**config.mk**
```make
export PLATFORM = asap7
export DESIGN_NAME = audio_slot_sched_flat
export DESIGN_NICKNAME = d
export VERILOG_FILES = /design/src/rtl/audio_slot_sched_pkg.sv /design/src/rtl/audio_slot_sched_if.sv /design/src/rtl/audio_slot_pick.sv /design/src/rtl/audio_slot_sched.sv /design/src/flat_wrapper.sv
export SDC_FILE = /design/constraint.sdc
export NUM_CORES = 1
export LEC_CHECK = 0
export ABC_AREA = 1
export BUFFER_PORTS_ARGS = -buffer_cell BUFx2_ASAP7_75t_R
export CAP_MARGIN = 5
export CORE_MARGIN = 1
export CORE_UTILIZATION = 56
export CORNER = BC
export CTS_CLUSTER_SIZE = 25
export DETAILED_ROUTE_END_ITERATION = 8
export GPL_TIMING_DRIVEN = 1
export PLACE_DENSITY = 0.79
export SYNTH_ARGS = -nofsm -noshare
export SYNTH_HDL_FRONTEND = slang
export SYNTH_HIERARCHICAL = 1
export SYNTH_MINIMUM_KEEP_SIZE = 0
export SYNTH_SLANG_ARGS = --single-unit
```
**constraint.sdc**
```tcl
# times in ps, capacitances in fF
create_clock -name clock -period 300 [get_ports clock]
set_input_delay 60 -clock clock [delete_from_list [all_inputs] [get_ports clock]]
set_output_delay 60 -clock clock [all_outputs]
set_load 1 [all_outputs]
```
**src/rtl/audio_slot_sched_pkg.sv**
```systemverilog
// Shared constants for the audio DAC slot scheduler: sizes, source indices,
// register bit positions, FSM encoding and register reset value.
package audio_pkg;

    localparam int NSRC_DEF  = 6;
    localparam int WBITS_DEF = 3;

    localparam logic [2:0] SRC_SPK    = 3'd0;
    localparam logic [2:0] SRC_DRUM   = 3'd1;
    localparam logic [2:0] SRC_PSG1AC = 3'd2;
    localparam logic [2:0] SRC_PSG1B  = 3'd3;
    localparam logic [2:0] SRC_PSG2AC = 3'd4;
    localparam logic [2:0] SRC_PSG2B  = 3'd5;

    localparam int EN_BIT = 7;
    localparam int W_LSB  = 0;

    localparam logic [0:0] ST_IDLE = 1'b0;
    localparam logic [0:0] ST_RUN  = 1'b1;

    localparam logic [7:0] REG_RST = 8'h80;

endpackage

```
**src/rtl/audio_slot_sched_if.sv**
```systemverilog
// CPU-side configuration port of the slot scheduler: write strobe, index,
// write data and combinational readback.
interface audio_slot_sched_if;

    logic       cfgWr;
    logic [2:0] cfgAddr;
    logic [7:0] cfgD;
    logic [7:0] cfgQ;

    modport master (output cfgWr, output cfgAddr, output cfgD, input cfgQ);
    modport slave  (input cfgWr, input cfgAddr, input cfgD, output cfgQ);

endinterface

```
**src/rtl/audio_slot_pick.sv**
```systemverilog
// Next-enabled-source search: scans upward from cur+1 with wrap at NSRC-1,
// so cur = NSRC-1 yields the lowest-index enabled source.
module audio_slot_pick
    import audio_pkg::*;
#(
    parameter int NSRC = NSRC_DEF
) (
    input  logic [NSRC-1:0] en,
    input  logic [2:0]      cur,
    output logic [2:0]      nxt,
    output logic            none
);

    int idx;

    // NOTE: every output of a combinational block gets a default first so no
    // path through the loop leaves it unassigned and infers a latch.
    always_comb begin
        nxt  = '0;
        none = 1'b1;
        idx  = 0;
        for (int k = 1; k <= NSRC; k++) begin
            idx = int'(cur) + k;
            if (idx >= NSRC) begin
                idx = idx - NSRC;
            end
            if (none && en[idx]) begin
                nxt  = 3'(idx);
                none = 1'b0;
            end
        end
    end

endmodule

```
**src/rtl/audio_slot_sched.sv**
```systemverilog
// Weighted round-robin owner of the shared audio DAC slot; a source with
// weight w holds the slot for w+1 cycles, disabled sources are skipped.
module audio_slot_sched
    import audio_pkg::*;
#(
    parameter int NSRC  = NSRC_DEF,
    parameter int WBITS = WBITS_DEF
) (
    input  logic                clock,
    input  logic                reset,
    audio_slot_sched_if.slave   cfg,
    output logic [2:0]          source,
    output logic                active,
    output logic                slotStart
);

    logic [7:0]       regs [NSRC];
    logic [NSRC-1:0]  en;
    logic [0:0]       state;
    logic [WBITS-1:0] remain;
    logic [2:0]       pick_cur;
    logic [2:0]       pick_nxt;
    logic             pick_none;
    logic             addr_ok;
    logic             owner_off;
    logic             boundary;

    always_comb begin
        addr_ok = int'(cfg.cfgAddr) < NSRC;
        cfg.cfgQ = addr_ok ? regs[cfg.cfgAddr] : 8'h00;
        for (int i = 0; i < NSRC; i++) begin
            en[i] = regs[i][EN_BIT];
        end
        // A write clearing the owner's enable ends its slot at that same edge;
        // the search itself still sees the pre-write enables.
        owner_off = !en[source] ||
                    (cfg.cfgWr && (cfg.cfgAddr == source) && !cfg.cfgD[EN_BIT]);
        boundary  = (remain == '0) || owner_off;
        pick_cur  = (state == ST_IDLE) ? 3'(NSRC - 1) : source;
    end

    audio_slot_pick #(.NSRC(NSRC)) u_pick (
        .en   (en),
        .cur  (pick_cur),
        .nxt  (pick_nxt),
        .none (pick_none)
    );

    // NOTE: the register file is a handful of flops, not a RAM, and its
    // contents are architecturally defined after reset, so it is reset too.
    always_ff @(posedge clock or negedge reset) begin
        if (!reset) begin
            for (int i = 0; i < NSRC; i++) begin
                regs[i] <= REG_RST;
            end
        end else if (cfg.cfgWr && addr_ok) begin
            regs[cfg.cfgAddr] <= cfg.cfgD;
        end
    end

    // NOTE: non-blocking assignments throughout; the slotStart default below
    // is overridden by the later assignment in the same edge when a slot loads.
    always_ff @(posedge clock or negedge reset) begin
        if (!reset) begin
            state     <= ST_IDLE;
            source    <= '0;
            active    <= 1'b0;
            slotStart <= 1'b0;
            remain    <= '0;
        end else begin
            slotStart <= 1'b0;
            if ((state == ST_IDLE) || boundary) begin
                if (pick_none) begin
                    state  <= ST_IDLE;
                    active <= 1'b0;
                end else begin
                    state     <= ST_RUN;
                    source    <= pick_nxt;
                    active    <= 1'b1;
                    slotStart <= 1'b1;
                    remain    <= regs[pick_nxt][W_LSB +: WBITS];
                end
            end else begin
                remain <= remain - WBITS'(1);
            end
        end
    end

endmodule

```
**src/flat_wrapper.sv**
```systemverilog
// flat-port wrapper written by rule: the top's interface ports become plain ports
module audio_slot_sched_flat import audio_pkg::*;
#(
    parameter int NSRC  = NSRC_DEF,
    parameter int WBITS = WBITS_DEF
)
  (clock, reset, source, active, slotStart, cfg_cfgWr, cfg_cfgAddr, cfg_cfgD, cfg_cfgQ);
  audio_slot_sched_if cfg_i ();
  input  logic clock;
  input  logic reset;
  output logic [2:0] source;
  output logic active;
  output logic slotStart;
  input wire logic [$bits(cfg_i.cfgWr)-1:0] cfg_cfgWr;
  input wire logic [$bits(cfg_i.cfgAddr)-1:0] cfg_cfgAddr;
  input wire logic [$bits(cfg_i.cfgD)-1:0] cfg_cfgD;
  output wire logic [$bits(cfg_i.cfgQ)-1:0] cfg_cfgQ;
  assign cfg_i.cfgWr = cfg_cfgWr;
  assign cfg_i.cfgAddr = cfg_cfgAddr;
  assign cfg_i.cfgD = cfg_cfgD;
  assign cfg_cfgQ = cfg_i.cfgQ;
  audio_slot_sched #(.NSRC(NSRC), .WBITS(WBITS)) u_core (.clock(clock), .reset(reset), .cfg(cfg_i), .source(source), .active(active), .slotStart(slotStart));
endmodule
```
After elaboration in Yosys (flattened, before gate mapping)
Cells that the tools add are included.

word-level totals
  flip-flop bits (word level) = 56
  logic and storage cells = 115

cells by class
  add/subtract/negate cells = 13
  order comparisons = 17
  equality and inequality tests = 2
  muxes and demuxes = 53
  bitwise gates (word level) = 4
  reduce and logical (&&, ||, !) cells = 16

operators with widths
  cell                   number
  $lt 32x5->1 const B    6
  $mux 32                6
  $bmux 8 s3             2
  $bwmux 48              1
  $mux 3                 11
  $ge 32x4->1 const B    1
  $mux 8                 4
  $sub 32x4->32 const B  1
  $sub 4x3->5 const B    5
  $demux 8 s3            1
  $bmux 1 s3             7
  $mux 1                 21
  $ge 4x3->1 const B     5
  $add 3x3->4 const B    3
  $logic_and 1x1->1      9
  $add 3x2->4 const B    2
  $ge 4x4->1 const B     2
  $not 3->4              2
  $add 3x1->4 const B    1
  $lt 3x4->1 const B     1
  $lt 4x1->1 const B     1
  $eq 3x3->1             1
  $logic_not 3->1        1
  $logic_or 1x1->1       3
  6 further kinds        8

Depth between registers and ports, before layout
Gate-level depths: netlist of run 1.

  depth after elaboration = 24
  mapped depth = 23

Hierarchy
Netlist of run 1, hierarchy kept.

by module, submodules not included
  module            times used  cells an instance  area each (um^2)
  audio_slot_sched  1           370                50.330
  audio_slot_pick   1           116                12.306

Least setup slack after synthesis of run 1
No wires, ideal clock.

  path type = reg-to-reg
  start = register u_core.source[0]
  end = register u_core.remain[0]
  setup time = 15.0 ps
  arrival time = 334.8 ps
  data required time = 285.0 ps
  path slack = -49.7 ps
  cell stages (with the launch flop) = 20
  cells stage by stage = DFFASRHQNx1 BUFx12f NAND2x1 BUFx6f NOR2x1 AO21x1 OR2x2 NAND2x2 AOI21x1 NAND3x2 NOR2x2 NAND2x1 AOI21x1 BUFx2 AO21x1 OAI21x1 AOI21x1 AOI21x1 OAI21x1 NAND2x1

between the ends
  word-level cells in the longest chain between the ends = 24
  elaborated cells on any way between the ends = 76
  those cells by class = 12 x add/sub; 6 x order compare; 2 x eq/ne; 44 x mux; 1 x bitwise; 11 x reduce/logical

ends and longest elaborated chain
  item                                            line                                          RTL
  from (decl)                                     audio_slot_sched.sv:12                        output logic [2:0] source,
  from (signal assigned)                          audio_slot_sched.sv:78                        source <= pick_nxt;
  $mux 3 (*)                                      audio_slot_sched.sv:39                        pick_cur = (state == ST_IDLE) ? 3'(NSRC - 1) : source;
  via u_core.pick_cur[0]                          audio_slot_sched.sv:21                        logic [2:0] pick_cur;
  $add 3x1->4                                     audio_slot_pick.sv:23                         idx = int'(cur) + k;
  $sub 32x4->32 or $ge 32x4->1 (tied branches)    audio_slot_pick.sv:25, audio_slot_pick.sv:24
  $mux 32                                         audio_slot_pick.sv:24                         if (idx >= NSRC) begin
  $bmux 1 s3                                      audio_slot_pick.sv:27                         if (none && en[idx]) begin
  $mux 1 (implied by the code) (2 in series)      audio_slot_pick.sv:27
  $mux 1                                          audio_slot_pick.sv:27
  [... 8 more ...]                                -
  $logic_and 1x1->1                               audio_slot_pick.sv:27
  $mux 3 (*)                                      audio_slot_pick.sv:27
  via u_core.pick_nxt[0]                          audio_slot_sched.sv:22                        logic [2:0] pick_nxt;
  $not 3->4 (implied by the code) (*)             audio_slot_sched.sv:81                        remain <= regs[pick_nxt][W_LSB +: WBITS];
  $bmux 8 s3 (*)                                  audio_slot_sched.sv:81
  $mux 3 (implied by the code) (*) (2 in series)  audio_slot_sched.sv:81
  $mux 3 (*)                                      audio_slot_sched.sv:73                        if (pick_none) begin
  $mux 3 (*)                                      audio_slot_sched.sv:72                        if ((state == ST_IDLE) || boundary) begin
  to (signal assigned)                            audio_slot_sched.sv:81
  to (signal assigned)                            audio_slot_sched.sv:84                        remain <= remain - WBITS'(1);
  to (decl)                                       audio_slot_sched.sv:20                        logic [WBITS-1:0] remain;

The timed path passes the listed nets; every way through them passes the cells marked *. The select of a mux whose other input is x is not followed.
A chain may end at the register's enable or synchronous reset.

==> flow_summary.yaml, run 1 <==
grt:
  grt_first_pass_wirelength_um: 2080
  grt_max_degree: 47
  overflow: 0
  gr-usage-m3_pct: 23.0
  grt.busiest_layer: "M3"
  global_route.usage.m2_pct: 21.5
  grt_pass1_vias: 4318
  grtUsagem4_pct: 1.78
  grt_use_total_pct: 9.93
final_layout:
  drive_gt1_share_pct: 31.9
  stdcell_count: 716
  nets: 653
  post-route-cell-area_um2: 76.4
  insertedDiodeCount: 0
  fin_util_pct: 70.7
  layout_commonest_cell: "BUFx3"
  layout_common_cells: "BUFx3, NAND2x1, AO21x1"
  area_delta_synth_final_pct: 22.0
synth:
  synth_area_um2: 62.6
  async_flop_share_pct: 100
  syn_inst: 486
  synth_cell_types: 37
  ys.flop_type: "DFFASRHQNx1"
  yosys_warnings: 34
  synth_top_area_share_pct: 33.9
  synthTopCellsByArea: "DFFASRHQNx1, NAND2x1, AO21x1"
  synth_area_leader_cell: "DFFASRHQNx1"
  syn_avg_cell_area_um2: 0.129
  yosysSeqAreaShare_pct: 33.9
  ys_seq_elements: 56
sta:
  maxSlewViolCount: 0
  fin_skew_ps: 6.78
  clock.fmax_mhz: 2890
  finalHoldViolCount: 0
  min_period_ps: 346
  maxSlewHeadroom_pct: 47.1
  setup_viol: 7
  finalCritPeriodShare_pct: 115
  worstMarginPinSlew_ps: 169
  rsz0062_at_grt: "yes"
  finalWorstSetupSlack_ps: -45.7
die:
  coreArea_um2: 108
  die_w_um: 12.6
  die_height_um: 12.6
  num_io_pins: 27
  design.die.area_um2: 158
  row_count: 38
  start_util_pct: 58.0
cts:
  cts_sinks: 56
  h-tree-depth: 2
  clk_pin_slew_ps: 46
  clockBufferDepth: 2
  insertion_delay_ps: 48
  cts_root_buf: "BUFx2"
  cts_inserted_buffers: 5
  cts_tree: "built"
placed_design:
  placed_cells: 697
  globalplace.congestion: 0.543
  hpwl_um: 1010
  port_buffers: 26
  place_area_um2: 73.9
  dp_slack_ps: -35.8
routing:
  drt-initial-drc-count: 89
  via_per_inst: 6.45
  wl_per_cell_um: 1.78
  final_antenna_net_count: 0
  dr.pass1.iters: 2
  num_vias: 4616
  route.detailed.drc: 0
  finalWirelength_um: 1270
setup_path:
  crit_path_max_incr_delay_ps: 53
  rr_startpoint: "u_core/active"
  path_common_cell: "AOI21x1"
  slowest_stage: "DFFASRHQNx1"
  crit_path_start: "u_core/active"
  worstSetupPathType: "flop to flop"
  startpoint_type: "flop"
  path_cells: "BUFx3, NOR2x1, BUFx6f, BUFx3, AOI21x1, AOI21x1, OAI21x1, NAND2x1, AOI21x1, NAND3x2, NOR2x2, NAND2x1, AOI21x1, INVx2, BUFx3, NAND2x1, AOI21x1, OAI21x1, OAI21x1, AOI22x1, OAI21x1"
  crit_arrival_ps: 377
  cp.required_ps: 332
  endpoint_kind: "flop"
  critPathMaxFanout: 8
power:
  p_comb_share_pct: 80.9
  p_int_mw: 1.46
  swShare_pct: 49.0
  p_leak_nw: 40.3
  power_density_nw_per_um2: 37400
  power.net_switching_mw: 1.40
  clock_power_share_pct: 5.1
  ir_worst_vdd_v: 0.0200
  sequentialPowerShare_pct: 14.0
  power_mw: 2.86
hold_path:
  hp-start: "cfg_cfgD[2]"
  min_path_type: "primary input to flop"
run_status:
  violations: "negative setup slack"
  status: "complete, but fails checks"
run:
  drv_cap: 0
[final cells by class]
class,count,area [µm²]
Clock buffer,6,0.539
Sequential cell,56,21.2
Inverter,74,4.01
Tie cell,56,2.45
Timing Repair Buffer,110,10.0
Multi-Input combinational cell,336,35.5
Clock inverter,2,0.437
Tap cell,76,2.22
Fill cell,559,31.6
[power by group through the flow]
stage / Sequential (mW) / Clock (mW) / Combinational (mW)
CTS: 0.398 / 0.146 / 2.26
global route: 0.403 / 0.154 / 2.40
detailed placement: 0.405 / 0 / 2.18
floorplan: 0.395 / 0 / 1.63
finish: 0.400 / 0.146 / 2.31
global placement: 0.404 / 0 / 2.14
[worst max-delay path, delay by kind of cell, from the launching register on]
| family | cells | cell delay (ps) |
|---|---|---|
| simple gates | 6 | 73 |
| flops | 1 | 53 |
| compound gates | 10 | 114 |
| buf+inv | 5 | 83 |
[cells in the mapped netlist (2+ instances only)]
cell and number:
AOI21x1 30, NOR2x2 5, OA21x2 26, NOR2x1 56
AO21x1 59, NAND3x2 2, BUFx3 2, NOR3x1 3
OA22x2 5, NAND2x2 8, AND2x4 2, XOR2x1 2
BUFx6f 3, BUFx2 10, AOI22x1 4, AOI211x1 3
AND2x2 7, INVx3 2, INVx2 10, NAND2x1 69
INVx1 57, INVx6 2, BUFx12f 3, OAI21x1 31
DFFASRHQNx1 56, AO22x1 11, AND3x1 2, NAND3x1 7
[stage by stage]
stage | TNS (ps) | hold slack (ps)
after floorplan | -98.1 | 34.2
after global placement | -92.4 | 47.0
after detailed placement | -117 | 47.2
after CTS | -147 | 28.3
after global routing | -262 | 25.6
final | -208 | 28.7
[state kept, by name (all words and copies together), names as in the netlist]
signal            flops
u_core/regs          42
u_core/slotStart      1
u_core/active         1
u_core/en             6
u_core/remain         3
u_core/source         3
[timing repair]
action / CTS / global route
hold buffers: 0 / 0
cloned: 0 / 1
setup endpoints to repair: 6 / 7
setup buffers: 4 / 6
pin swaps: 9 / 7
resized for setup: 10 / 6
[cell families (layout without fill, tap and decap cells)]
| family | after synthesis | in the layout | synth area share, % |
|---|---|---|---|
| AOI/OAI and AO/OA | 169 | 169 | 29.1 |
| and+or+nand+nor | 162 | 162 | 25.8 |
| buffers and inverters | 93 | 192 | 9.78 |
| DFF | 56 | 56 | 33.9 |
| xor gates and xnor gates | 5 | 5 | 1.35 |
| other | 1 | 56 | 0.0698 |
[layer usage]
layer / share of wire (%) / up-vias / wire, µm
M6: 0 / 0 / 0
M5: 1.2 / 0 / 15
M3: 56 / 233 / 708
M2: 36 / 2549 / 454
M1: - / 1814 / -
M4: 7.5 / 20 / 96
M7: 0 / - / 0
[final timing paths]
kind	end	slack (ps)	cells after the start
max in group asynchronous	u_core/regs[21]	200	2
worst max-delay path	u_core/remain[2]	-46	21
worst min-delay path	u_core/regs[2]	29	2
worst min register to register	u_core/regs[30]	49	2
min in group asynchronous	u_core/active	44	1
worst max register to register	u_core/remain[2]	-46	21
No activity file was read; power rests on OpenSTA's default activity.
==> inputs of run 2 (changes only) <==
CORE_MARGIN = default   (was 1)
PLACE_DENSITY = default   (was 0.79)
PLACE_DENSITY_LB_ADDON = 0.05   (was default)
==> flow_summary.yaml, run 2 (synthesized netlist as in run 1, its figures left out) <==
setup_path:
  cp.required_ps: 332
  endpoint_kind: "flop"
  path_common_cell: "NAND2x1"
  critPathMaxFanout: 8
  path_cells: "INVx2, NAND2x1, BUFx6f, XOR2x1, AOI21x1, NAND2x1, OAI21x1, INVx2, NAND3x2, BUFx3, BUFx3, NOR3x1, NOR2x1, NAND2x1, NAND2x1, AOI211x1, AOI21x1, AOI21x1, OAI21x1, NAND2x1"
  rr_startpoint: "u_core/active"
  crit_path_max_incr_delay_ps: 52
  slowest_stage: "DFFASRHQNx1"
  reg2reg_slack_ps: -40
  worstSetupPathType: "flop to flop"
  crit_path_start: "u_core/active"
  startpoint_type: "flop"
  reg2reg_depth: 20
  r2r_end: "u_core/remain[0]"
  crit_arrival_ps: 372
die:
  design.die.area_um2: 158
  start_util_pct: 58.0
  die_w_um: 12.6
  die_height_um: 12.6
  row_count: 38
  num_io_pins: 27
  coreArea_um2: 108
cts:
  clockBufferDepth: 2
  h-tree-depth: 2
  cts_sinks: 56
  clk_pin_slew_ps: 39
  ctsHoldBuffers: 0
  cts_inserted_buffers: 5
  cts_tree: "built"
  insertion_delay_ps: 46
  cts_root_buf: "BUFx2"
run_status:
  status: "complete, but fails checks"
  violations: "negative setup slack"
final_layout:
  largest-register: "u_core/regs"
  insertedDiodeCount: 0
  num-fill-cells: 611
  area_delta_synth_final_pct: 21.0
  stdcell_count: 711
  nets: 648
  drive_gt1_share_pct: 31.2
  largest_reg_flops: 42
  layout_commonest_cell: "BUFx3"
  layout_common_cells: "BUFx3, NAND2x1, AO21x1"
sta:
  maxSlewHeadroom_pct: 63.0
  fin_skew_ps: 4.50
  clock.fmax_mhz: 2940
  finalWorstSetupSlack_ps: -40.3
  fin_hold_ws_ps: 23.0
  finalCritPeriodShare_pct: 113
  finalHoldViolCount: 0
  rsz0062_at_grt: "yes"
  maxSlewViolCount: 0
  worstMarginPinSlew_ps: 118
  min_period_ps: 340
  setup_tns_ps: -138
  setup_viol: 6
routing:
  final_antenna_net_count: 0
  via_per_inst: 6.49
  drt-initial-drc-count: 91
  wl_m4_um: 99
  wl_m3_um: 681
  wl_m2_um: 487
  finalWirelength_um: 1290
  dr.pass1.iters: 3
  wl_per_cell_um: 1.81
  num_vias: 4617
  route.detailed.drc: 0
power:
  p_int_mw: 1.43
  p_comb_share_pct: 80.5
  sequentialPowerShare_pct: 14.2
  p_leak_nw: 39.7
  power.net_switching_mw: 1.37
  swShare_pct: 49.0
  ir_worst_vdd_v: 0.0178
  power_mw: 2.81
  power_density_nw_per_um2: 37000
  clock_power_share_pct: 5.3
placed_design:
  globalplace.congestion: 0.542
  port_buffers: 26
  placed_cells: 692
  dp_slack_ps: -36.9
  hpwl_um: 1020
grt:
  grt_use_total_pct: 9.96
  grt_max_degree: 31
  grt_pass1_vias: 4290
  grt_first_pass_wirelength_um: 2070
  overflow: 0
hold_path:
  min_path_type: "primary input to async pin"
run:
  drv_cap: 0
==> run 2: cell types whose count changed in the layout (fill, tap and decap cells not counted) <==
cell,delta
AO21x1,+1
BUFx8,-1
INVx3,-2
AO21x2,-1
BUFx6f,-3
CKINVDCx6p67,-1
BUFx3,-1
INVx4,+1
INVx5,-1
BUFx12,+1
INVx2,+1
CKINVDCx5p33,+1
==> run 2: how the worst max path moves through the flow <==
stage | slack [ps] | to | depth (start not counted)
2_1_floorplan | -40 | u_core/remain[0] | 19
3_3_place_gp | -32 | u_core/remain[0] | 20
3_5_place_dp | -37 | u_core/remain[0] | 20
4_1_cts | -40 | u_core/remain[0] | 20
5_1_grt | -51 | u_core/remain[0] | 21
6_report | -40 | u_core/remain[0] | 20
==> run 2: metal layers <==
| metal | track usage, % | share of wire [%] |
|---|---|---|
| M2 | 23.3 | 38 |
| M3 | 21.4 | 53 |
| M4 | 1.63 | 7.7 |
| M5 | 1.86 | 1.6 |
| M6 | 0 | 0 |
| M7 | 0 | 0 |
==> run 2: critical path: cells and delay by family, from the launching register on <==
family / cells / cell delay, ps
buffers and inverters: 5 / 74
AO/OA/AOI/OAI: 6 / 77
AND/OR/NAND/NOR: 8 / 93
flip-flops: 1 / 52
XOR/XNOR: 1 / 25
==> run 2: stage by stage <==
step                      util [%]  instance area, µm²
after global placement        68.0                73.5
final                         70.2                75.8
after global routing          70.2                75.8
after detailed placement      68.0                73.5
after CTS                     69.7                75.3
after floorplan                  -                65.1
==> run 2: layout make-up <==
cell class	instances	area, µm²	share of cell area (%)
clock buffer	7	0.671	0.885
clock inverter	1	0.321	0.423
inverter	74	3.99	5.27
multi-input combinational	336	35.5	46.8
sequential	56	21.2	28.0
tap	76	2.22	2.92
tie	56	2.45	3.23
timing repair buffer	105	9.45	12.5
==> run 2: timing repair <==
item,in CTS,in global routing
pin swaps,5,8
setup endpoints to repair,6,6
resized for setup,6,4
gates cloned,1,0
setup buffers,6,6
==> run 2: power by group through the flow <==
stage               Combinational [mW]  Sequential, mW  Clock (mW)
floorplan                         1.63           0.395           0
CTS                               2.21           0.398       0.150
finish                            2.26           0.398       0.150
global placement                  2.11           0.403           0
detailed placement                2.13           0.403           0
global route                      2.35           0.402       0.158
==> inputs of run 3 (changes only) <==
ABC_AREA = 0   (was 1)
TNS_END_PERCENT = 1   (was default)
==> flow_summary.yaml, run 3 <==
final_layout:
  layout_common_cells: "BUFx3, AO21x1, DFFASRHQNx1, TIEHIx1, NOR2x1"
  drive_gt1_share_pct: 36.6
  fin_util_pct: 69.7
  largest_reg_flops: 42
  insertedDiodeCount: 0
  num-fill-cells: 564
  stdcell_count: 664
  layout_commonest_cell: "BUFx3"
  area_delta_synth_final_pct: 19.7
  nets: 603
  largest-register: "u_core/regs"
sta:
  rsz0062_at_grt: "yes"
  maxSlewHeadroom_pct: 59.8
  fin_hold_ws_ps: 27.8
  setup_viol: 6
  min_period_ps: 347
  worstMarginPinSlew_ps: 129
  finalWorstSetupSlack_ps: -47.1
  finalCritPeriodShare_pct: 116
  clock.fmax_mhz: 2880
  maxSlewViolCount: 0
  finalHoldViolCount: 0
  fin_skew_ps: 3.24
run_status:
  status: "complete, but fails checks"
  violations: "negative setup slack"
synth:
  synth.most_common_cell: "AO21x1"
  yosysSeqAreaShare_pct: 35.6
  yosys_warnings: 34
  async_flop_share_pct: 100
  syn_inst: 455
  ys_seq_elements: 56
  synth_area_leader_cell: "DFFASRHQNx1"
  synthTopCellsByArea: "DFFASRHQNx1, AO21x1, NOR2x1"
  synth_area_um2: 59.7
  synth_top_area_share_pct: 35.6
  synth_cell_types: 41
  syn_avg_cell_area_um2: 0.131
  netlist_top_cells_count: "AO21x1, DFFASRHQNx1, NOR2x1, INVx1, NAND2x1"
  ys.flop_type: "DFFASRHQNx1"
cts:
  ctsHoldBuffers: 0
  h-tree-depth: 2
  insertion_delay_ps: 45
  cts_inserted_buffers: 5
  cts_tree: "built"
  cts_root_buf: "BUFx2"
  cts_sinks: 56
  clockBufferDepth: 2
  clk_pin_slew_ps: 39
routing:
  dr.pass1.iters: 4
  num_vias: 4673
  route.detailed.drc: 0
  drt-initial-drc-count: 75
  via_per_inst: 7.04
  final_antenna_net_count: 0
  finalWirelength_um: 1260
  wl_per_cell_um: 1.90
die:
  num_io_pins: 27
  row_count: 37
  coreArea_um2: 102
  die_w_um: 12.3
  design.die.area_um2: 152
  start_util_pct: 58.2
  die_height_um: 12.3
grt:
  grt_use_total_pct: 10.3
  grt_first_pass_wirelength_um: 2030
  grt_pass1_vias: 4244
  overflow: 0
  grt_max_degree: 35
setup_path:
  startpoint_type: "flop"
  reg2reg_slack_ps: -47
  cp.required_ps: 344
  crit_family: "compound AO/OA/AOI/OAI gates"
  crit_arrival_ps: 391
  worstSetupPathType: "flop to flop"
  endpoint_kind: "flop"
  cp.buffers_inverters: 3
  critPathMaxFanout: 7
  path_depth: 16
  path_cells: "INVx2, NAND2x2, BUFx6f, AND2x4, AOI21x1, AO221x1, AND5x1, AND2x4, AOI211x1, AOI21x1, BUFx6f, NAND2x1, OA211x2, OR3x1, AOI221x1, AOI211x1"
  rr_startpoint: "u_core/active"
  crit_path_max_incr_delay_ps: 52
  slowest_stage: "DFFASRHQNx1"
  reg2reg_depth: 16
  r2r_end: "u_core/remain[0]"
power:
  power_mw: 2.03
  p_leak_nw: 37.8
  ir_worst_vdd_v: 0.0114
  power_density_nw_per_um2: 28400
placed_design:
  placed_cells: 643
  hpwl_um: 919
  globalplace.congestion: 0.543
  port_buffers: 26
hold_path:
  min_path_type: "primary input to async pin"
run:
  drv_cap: 0
run 3: cell types whose count changed in the layout (fill, tap and decap cells not counted), moves of 7 or more:
cell,before,now
AND2x2,7,24
AND3x1,2,16
AO221x1,0,11
AO22x1,11,1
AOI21x1,30,4
INVx1,52,35
INVx2,14,7
NAND2x1,66,32
NAND3x1,7,0
NOR2x1,55,44
OA211x2,0,16
OAI21x1,31,14
OR2x2,1,9
OR3x1,0,13
run 3: cell families after synthesis:
kind of cell    count (synthesis)  synth area share [%]
buf+inv                        78                  9.11
other cells                     1                0.0733
xor+xnor                        4                  1.10
compound gates                160                  30.2
simple gates                  156                  23.9
flops                          56                  35.6
run 3: area by class of cell:
type | count | area, µm² | share of cell area, %
Tap cell | 74 | 2.16 | 3.02
Clock buffer | 7 | 0.671 | 0.938
Tie cell | 56 | 2.45 | 3.43
Clock inverter | 1 | 0.321 | 0.449
Timing Repair Buffer | 107 | 9.39 | 13.1
Inverter | 43 | 2.04 | 2.86
Multi-Input combinational cell | 320 | 33.2 | 46.5
Sequential cell | 56 | 21.2 | 29.7
run 3: repair_timing:
action                     4_1_cts  5_1_grt
setup endpoints to repair        6        6
setup buffers                    8        2
gates resized for setup          4        3
pin swaps                        8        7
gates cloned                     3        0
run 3: how the worst max path moves through the flow:
| stage | start | end |
|---|---|---|
| final | u_core/active | u_core/remain[0] |
| after floorplan | u_core/active | u_core/remain[1] |
| after CTS | u_core/active | u_core/remain[0] |
| after global routing | u_core/active | u_core/remain[0] |
| after global placement | u_core/active | u_core/remain[0] |
| after detailed placement | u_core/active | u_core/remain[0] |
run 3: worst register-to-register path, stage by stage (launching register included):
cell and delay, ps:
DFFASRHQNx1 52, INVx2 16, NAND2x2 11, BUFx6f 17, AND2x4 18, AOI21x1 13, AO221x1 25, AND5x1 31
AND2x4 20, AOI211x1 16, AOI21x1 28, BUFx6f 21, NAND2x1 7, OA211x2 26, OR3x1 22, AOI221x1 13
AOI211x1 10
run 3: per-layer routing:
layer	global-route usage (%)	vias up	wire length, µm
M3	22.3	299	649
M1	-	1770	-
M6	0	0	0
M4	2.20	17	132
M5	1.64	0	20
M7	0	-	0
M2	23.7	2587	462
run 3: through the flow:
step / setup WS (ps) / setup TNS (ps) / cell area [µm²]
floorplan: -41.7 / -122 / 62.3
global placement: -44.4 / -152 / 69.1
detailed placement: -50.6 / -181 / 69.1
CTS: -47.0 / -169 / 71.2
global route: -57.5 / -226 / 71.5
finish: -47.1 / -172 / 71.5
run 3: report_power, final:
part | total, mW | leakage, nW | switching, mW | internal [mW]
clock network | 0.146 | 0.583 | 0.0925 | 0.0537
registers | 0.410 | 6.63 | 0.0626 | 0.347
logic | 1.48 | 30.6 | 0.686 | 0.790
